`src/rtl/fp_writeback_unit.sv`:
```
// fp_writeback_unit: 2-entry FP result buffer feeding the FP/integer register-file write ports, plus fflags/frm/fcsr CSRs.
// Optional macro FP_WB_BYPASS_EN: a result reaching an empty, unstalled buffer retires in the same cycle.
package fp_writeback_unit_pkg;
   typedef struct packed {
      logic [31:0] result;
      logic [4:0]  fflags;
      logic [4:0]  rd;
      logic        fp_to_int;
   } wb_entry_t;
endpackage

module fp_writeback_unit
   import fp_writeback_unit_pkg::*;
(
   input  logic        clk,
   input  logic        rst_n,
   input  logic        ex_valid,
   output logic        ex_ready,
   input  logic [31:0] ex_result,
   input  logic [4:0]  ex_fflags,
   input  logic [4:0]  ex_rd,
   input  logic        ex_fp_to_int,
   input  logic        wb_stall,
   output logic        fp_wb_en,
   output logic [4:0]  fp_wb_addr,
   output logic [31:0] fp_wb_data,
   output logic        int_wb_en,
   output logic [4:0]  int_wb_addr,
   output logic [31:0] int_wb_data,
   input  logic        csr_we,
   input  logic [11:0] csr_addr,
   input  logic [31:0] csr_wdata,
   output logic [31:0] csr_rdata,
   output logic [2:0]  frm,
   output logic [4:0]  fflags
);
   localparam int unsigned DEPTH = 2;
   localparam int unsigned CNT_W = 2;
   localparam logic [11:0] CSR_FFLAGS = 12'h001;
   localparam logic [11:0] CSR_FRM    = 12'h002;
   localparam logic [11:0] CSR_FCSR   = 12'h003;

   wb_entry_t        mem [DEPTH];
   wb_entry_t        in_entry;
   wb_entry_t        head;
   logic [CNT_W-1:0] count_q, count_d;
   logic             wr_ptr_q, rd_ptr_q;
   logic [4:0]       fflags_q, fflags_d;
   logic [2:0]       frm_q, frm_d;
   logic             fifo_retire, bypass, push, store, retire;
   logic             unused_csr_wdata;

   assign unused_csr_wdata = ^csr_wdata[31:8];

   // Handshake, retire selection and write-port drive
   always_comb begin
      in_entry.result    = ex_result;
      in_entry.fflags    = ex_fflags;
      in_entry.rd        = ex_rd;
      in_entry.fp_to_int = ex_fp_to_int;
      fifo_retire = (count_q != '0) && !wb_stall;
      ex_ready    = (count_q < CNT_W'(DEPTH)) || fifo_retire;
      push        = ex_valid && ex_ready;
`ifdef FP_WB_BYPASS_EN
      bypass      = push && (count_q == '0) && !wb_stall && rst_n;
`else
      bypass      = 1'b0;
`endif
      store       = push && !bypass;
      retire      = fifo_retire || bypass;
      head        = bypass ? in_entry : mem[rd_ptr_q];
      count_d     = count_q + CNT_W'(store) - CNT_W'(fifo_retire);

      fp_wb_en    = retire && !head.fp_to_int;
      fp_wb_addr  = head.rd;
      fp_wb_data  = head.result;
      int_wb_en   = retire && head.fp_to_int && (head.rd != '0);
      int_wb_addr = head.rd;
      int_wb_data = head.result;
   end

   // CSR update; retiring flags are ORed in after any CSR write so none are lost
   always_comb begin
      fflags_d = fflags_q;
      frm_d    = frm_q;
      if (csr_we) begin
         case (csr_addr)
            CSR_FFLAGS: fflags_d = csr_wdata[4:0];
            CSR_FRM:    frm_d    = csr_wdata[2:0];
            CSR_FCSR: begin
               frm_d    = csr_wdata[7:5];
               fflags_d = csr_wdata[4:0];
            end
            default: ;
         endcase
      end
      if (retire) fflags_d = fflags_d | head.fflags;
   end

   always_comb begin
      case (csr_addr)
         CSR_FFLAGS: csr_rdata = 32'(fflags_q);
         CSR_FRM:    csr_rdata = 32'(frm_q);
         CSR_FCSR:   csr_rdata = 32'({frm_q, fflags_q});
         default:    csr_rdata = '0;
      endcase
   end

   assign frm    = frm_q;
   assign fflags = fflags_q;

   always_ff @(posedge clk or negedge rst_n) begin
      if (!rst_n) begin
         count_q  <= '0;
         wr_ptr_q <= 1'b0;
         rd_ptr_q <= 1'b0;
         fflags_q <= '0;
         frm_q    <= '0;
      end else begin
         count_q  <= count_d;
         fflags_q <= fflags_d;
         frm_q    <= frm_d;
         if (store)       wr_ptr_q <= ~wr_ptr_q;
         if (fifo_retire) rd_ptr_q <= ~rd_ptr_q;
      end
   end

   // Payload storage needs no reset; occupancy alone qualifies it
   always_ff @(posedge clk) begin
      if (store) mem[wr_ptr_q] <= in_entry;
   end
endmodule

```
`config.mk`:
```
export PLATFORM = ihp-sg13g2
export DESIGN_NAME = fp_writeback_unit
export DESIGN_NICKNAME = d
export VERILOG_FILES = /design/src/rtl/fp_writeback_unit.sv
export SDC_FILE = /design/constraint.sdc
export NUM_CORES = 1
export LEC_CHECK = 0
export ABC_AREA = 1
export CELL_PAD_IN_SITES_DETAIL_PLACEMENT = 2
export CELL_PAD_IN_SITES_GLOBAL_PLACEMENT = 2
export CORE_UTILIZATION = 42
export CTS_BUF_LIST = sg13g2_buf_8
export DETAILED_ROUTE_END_ITERATION = 10
export DONT_BUFFER_PORTS = 1
export PLACE_DENSITY = 0.85
export SLEW_MARGIN = 0
export SYNTH_ARGS = -nofsm -noshare
export SYNTH_HDL_FRONTEND = slang
export SYNTH_SLANG_ARGS = --single-unit
```
`constraint.sdc`:
```
create_clock -name clk -period 1.55 [get_ports clk]
set_input_delay 0.0775 -clock clk [delete_from_list [all_inputs] [get_ports clk]]
set_output_delay 0.0775 -clock clk [all_outputs]
set_load 0.05 [all_outputs]
```
==> impl_metrics.yaml, run 1 <==
global_route:
  track_usage_pct: 8.31
  overflow: 0
  grt_pass1_vias: 4302
  grt_max_degree: 17
  antenna_found_initial: 0
  grt_pass1_wl_um: 31100
floorplan:
  rows: 38
  floorplan.initialDensity_pct: 42.9
  fp.dieArea_mm2: 0.0328
  die_h_um: 181
  taps: 0
  die_w_um: 181
  design.core.area_mm2: 0.0209
  io_pins: 209
clock_network:
  cts.path.max_buffers: 2
  clk_root_buffer_cell: "buf_8"
  clk_latency_ns: 0.24
  clk_pin_slew_ns: 0.03
  cts_made_buffers: 17
  cts_sinks: 98
  cts_max_level: 4
  cts_tree: "built"
drt:
  vias: 3795
  routedWlPerCell_um: 27.9
  drc: 0
  wl_metal4_um: 292
  drt_iter0_drc: 184
  wl_um: 20100
  metal3_length_um: 8120
  vias_per_cell: 5.26
  ant_nets: 0
  dr.pass1.iters: 4
  wl_metal2_um: 11700
worst_setup_path:
  worstSetupEndpointType: "output port"
  cp.required_ns: 1.47
  cp-start-kind: "register"
  arrival_ns: 1.29
  critical-path-slowest-cell: "mux2_1"
  critPathMaxFanout: 8
  cp_common_cell: "buf_2"
  crit_type: "reg -> out"
  slowest_delay_ns: 0.43
  path_delay_family: "multiplexers"
  critical_path.cell_chain: "buf_2 -> buf_2 -> mux2_1"
  critPathBufInv: 2
synthesis:
  synthMuxAreaShare_pct: 7.49
  seq_area_frac_synth_pct: 53.5
  ys_ff_latch: 98
  synthTopCellsByArea: "dfrbpq_1, o21ai_1, nand2_1"
  yosys-top-cells-count: "nand2_1, dfrbpq_1, o21ai_1"
  syn-instance-count: 554
  synthFlopType: "dfrbpq_1"
  yosys.area_share.xor_xnor_pct: 0.486
  synth_cell_types: 27
  synth_top_area_cell: "dfrbpq_1"
  synth_comb_area_leader: "simple AND/OR/NAND/NOR gates"
  synth_top_area_share_pct: 53.5
  ys_warn_count: 1
  synth-compound-area-share_pct: 9.93
  yosysMostFrequentCell: "nand2_1"
  syn_area_per_cell_um2: 16.2
  synth-simple-area-share_pct: 15.0
  synth.cell_area_mm2: 0.00897
sta:
  fmax_mhz: 729
  drv_fanout: 1
  fin_crit_sh_pct: 88.4
  finClkSkew_ns: 0.0101
  slew_violations: 0
  setup_ws_ns: 0.179
  setup_viol: 0
  rsz0062_at_grt: "no"
  slew_headroom_pct: 82.2
  timing_hold_violations_final: 0
  worst_pin_slew_ns: 0.446
  fin_crit_ns: 1.37
  fin_tns_setup_ns: 0
placed_design:
  portBuffers: 0
  post-place-ws_ns: 0.286
  place_area_mm2: 0.00945
  dp_cells: 639
  place_hpwl_um: 14900
  gp_congestion: 0.542
final_layout:
  fillers: 1316
  finish.instance_area_mm2: 0.0107
  diodes: 0
  fin_cells: 721
  drive_gt1_share_pct: 8.18
  syn2layout_area_growth_pct: 19.8
  finalNetCount: 801
run:
  max_cap_viol_count: 0
power_and_ir_drop:
  power_density_mw_per_mm2: 1080
  total_power_mw: 11.6
  ir_worst_vdd_mv: 12.3
  p_leak_nw: 681
outcome:
  violations: "max-fanout violations"
  status: "finished with violations"
hold_path:
  hp-class: "in -> reg"
-- state kept, by name (all words and copies together), names as in the netlist --
name and count:
fflags 5, mem 86, count_q 2, rd_ptr_q 1
frm 3, wr_ptr_q 1
-- layer usage --
| layer | share of wire [%] | track usage, % | vias up |
|---|---|---|---|
| Metal5 | 0 | 0 | - |
| Metal4 | 1.5 | 0.382 | 0 |
| Metal3 | 40 | 11.8 | 24 |
| Metal2 | 58 | 22.3 | 1771 |
| Metal1 | - | - | 2000 |
-- repair_timing --
item	CTS	global route
setup buffers	0	0
resized for setup	0	0
hold buffers	49	0
hold endpoints to repair	98	0
-- worst paths after layout --
kind	cells past startpoint	to	slack, ns	startpoint
setup reg to reg	8	mem[0][21]	0.25	count_q[1]
hold reg to reg	2	mem[1][24]	0.29	mem[1][24]
min in group asynchronous	2	wr_ptr_q	0.51	rst_n
setup / recovery	3	int_wb_data[23]	0.18	rd_ptr_q
max in group asynchronous	2	count_q[0]	0.89	rst_n
hold / removal	2	mem[1][4]	0.02	ex_rd[3]
-- through the flow --
step | hold slack (ns) | util [%]
global route | 0.0199 | 51.4
global placement | 0.183 | 45.2
CTS | 0.0143 | 51.3
floorplan | 0.175 | -
detailed placement | 0.184 | 45.2
finish | 0.0153 | 51.4
-- layout make-up --
type | count | area, µm² | share of cell area (%)
multi-input cells | 305 | 2950 | 27.5
inverters | 60 | 356 | 3.31
repair buffers | 117 | 1360 | 12.7
clock inverters | 14 | 76.2 | 0.709
clock buffers | 17 | 401 | 3.73
tie cells | 110 | 798 | 7.43
flip-flops and latches | 98 | 4800 | 44.7
-- layout by cell type (no fill, tap or decap) --
cell type and n:
nand2_1 117, dfrbpq_1 98, o21ai_1 95, tiehi 86, inv_1 66, dlygate4sd3_1 49
buf_1 48, mux2_1 37, tielo 24, buf_8 19, buf_2 18, nand2b_1 13
nand3_1 8, nor2_2 6, nand2_2 6, nor2b_1 6, nand4_1 6, inv_4 4
inv_2 4, a21oi_1 2, nor2_1 2, xnor2_1 2, nand2b_2 1, a22oi_1 1
nor3_1 1, nor3_2 1, xor2_1 1
-- where the power goes --
group	internal (mW)	total [mW]	switching (mW)
Sequential	4.90	5.26	0.357
Combinational	1.20	4.83	3.63
Clock	0.827	1.48	0.656
Total	6.93	11.6	4.64
-- logic make-up after synthesis --
| logic type | count (synthesis) |
|---|---|
| buffers and inverters | 149 |
| AO/OA/AOI/OAI | 98 |
| multiplexers | 37 |
| XOR/XNOR | 3 |
| flip-flops | 98 |
| other | 2 |
| AND/OR/NAND/NOR | 167 |
Power figures use the tool's default switching activity.
==> inputs of run 2 (changes only) <==
PLACE_DENSITY = unset   (was 0.85)
PLACE_DENSITY_LB_ADDON = 0.1   (was unset)
==> impl_metrics.yaml, run 2 (synthesis gave the netlist of run 1 again) <==
outcome:
  status: "finished with violations"
  violations: "max-fanout violations"
global_route:
  antenna_found_initial: 0
  grt_pass1_wl_um: 28900
  grt_pass1_vias: 4233
  track_usage_pct: 7.62
  grt_max_degree: 17
  overflow: 0
drt:
  vias: 3657
  routedWlPerCell_um: 25.4
  ant_nets: 0
  drt_iter0_drc: 135
  vias_per_cell: 5.07
  wl_um: 18300
  dr.pass1.iters: 4
  drc: 0
sta:
  fmax_mhz: 732
  rsz0062_at_grt: "no"
  slew_headroom_pct: 81.5
  fin_crit_ns: 1.37
  timing_hold_violations_final: 0
  worst_pin_slew_ns: 0.463
  slew_violations: 0
  setup_ws_ns: 0.183
  setup_viol: 0
  fin_tns_setup_ns: 0
  finClkSkew_ns: 0.00157
  drv_fanout: 1
  fin_crit_sh_pct: 88.2
hold_path:
  min_path_cells: 2
  hp-class: "in -> reg"
power_and_ir_drop:
  ir_worst_vdd_mv: 32.2
  power_density_mw_per_mm2: 1070
  p_leak_nw: 677
final_layout:
  largest-register: "mem"
  largest_reg_flops: 86
  layout_commonest_cell: "nand2_1"
  finalNetCount: 801
  layout_common_cells: "nand2_1, dfrbpq_1, o21ai_1"
  drive_gt1_share_pct: 9.29
  syn2layout_area_growth_pct: 20.9
  fin_cells: 721
  diodes: 0
floorplan:
  fp.dieArea_mm2: 0.0328
  taps: 0
  io_pins: 209
  rows: 38
  floorplan.initialDensity_pct: 42.9
  die_h_um: 181
  design.core.area_mm2: 0.0209
  die_w_um: 181
placed_design:
  post-place-ws_ns: 0.341
  place_hpwl_um: 14200
  portBuffers: 0
  gp_congestion: 0.549
  dp_cells: 639
clock_network:
  clk_pin_slew_ns: 0.03
  post_cts_resize_count: 0
  cts.path.max_buffers: 2
  cts_made_buffers: 17
  cts_max_level: 4
  postCtsSetupBuffers: 0
  cts_sinks: 98
  cts_tree: "built"
  clk_root_buffer_cell: "buf_8"
  clk_latency_ns: 0.23
  cts_hold_buffers: 49
worst_setup_path:
  ff2ff_path_depth: 9
  critical_path.cell_chain: "buf_1 -> mux2_1"
  cp-start-kind: "register"
  crit_type: "reg -> out"
  critical-path-slowest-cell: "mux2_1"
  worstSetupEndpointType: "output port"
  cp.required_ns: 1.47
  critPathMaxFanout: 8
  slowest_delay_ns: 0.46
  arrival_ns: 1.29
run:
  max_cap_viol_count: 0
[run 2: cell types whose count changed in the layout (fill, tap and decap cells not counted)]
cell,previous run,this run
buf_4,0,14
buf_1,48,40
buf_2,18,11
buf_8,19,20
[run 2: final timing paths]
kind	start	endpoint	slack, ns
setup / recovery	rd_ptr_q	fp_wb_data[22]	0.18
max in group asynchronous	rst_n	rd_ptr_q	0.74
min in group asynchronous	rst_n	fflags[3]	0.51
hold reg to reg	mem[0][30]	mem[0][30]	0.29
hold / removal	ex_rd[1]	mem[1][2]	0.007
setup reg to reg	count_q[1]	mem[0][19]	0.34
[run 2: layout make-up]
type	count	area, µm²
Timing Repair Buffer	117	1460
Multi-Input combinational cell	305	2950
Clock buffer	17	401
Fill cell	1311	10000
Clock inverter	14	76.2
Sequential cell	98	4800
Inverter	60	356
Tie cell	110	798
[run 2: critical path, delay by kind of cell (launching register included)]
kind	cells	cell delay, ns
muxes	1	0.46
DFF	1	0.32
buffers and inverters	1	0.27
[run 2: layer usage]
metal	global-route usage, %	up-vias	wire length, µm
Metal1	-	1999	-
Metal2	20.5	1645	10800
Metal3	11.0	13	7490
Metal4	0.0545	0	39
Metal5	0	-	0
[run 2: power by group]
| group | total [mW] | internal [mW] | switching [mW] |
|---|---|---|---|
| Combinational | 4.91 | 1.34 | 3.57 |
| Clock | 1.47 | 0.827 | 0.641 |
| Sequential | 5.27 | 4.90 | 0.369 |
[run 2: metrics by stage]
step                hold slack (ns)  power [mW]  util [%]  cell area (µm²)
global route                0.00960        12.2      51.9            10800
finish                      0.00696        11.6      51.9            10800
detailed placement            0.185        10.2      45.7             9550
floorplan                     0.175        9.52         -             9750
global placement              0.185        10.0      45.7             9550
CTS                        0.000208        11.7      51.8            10800
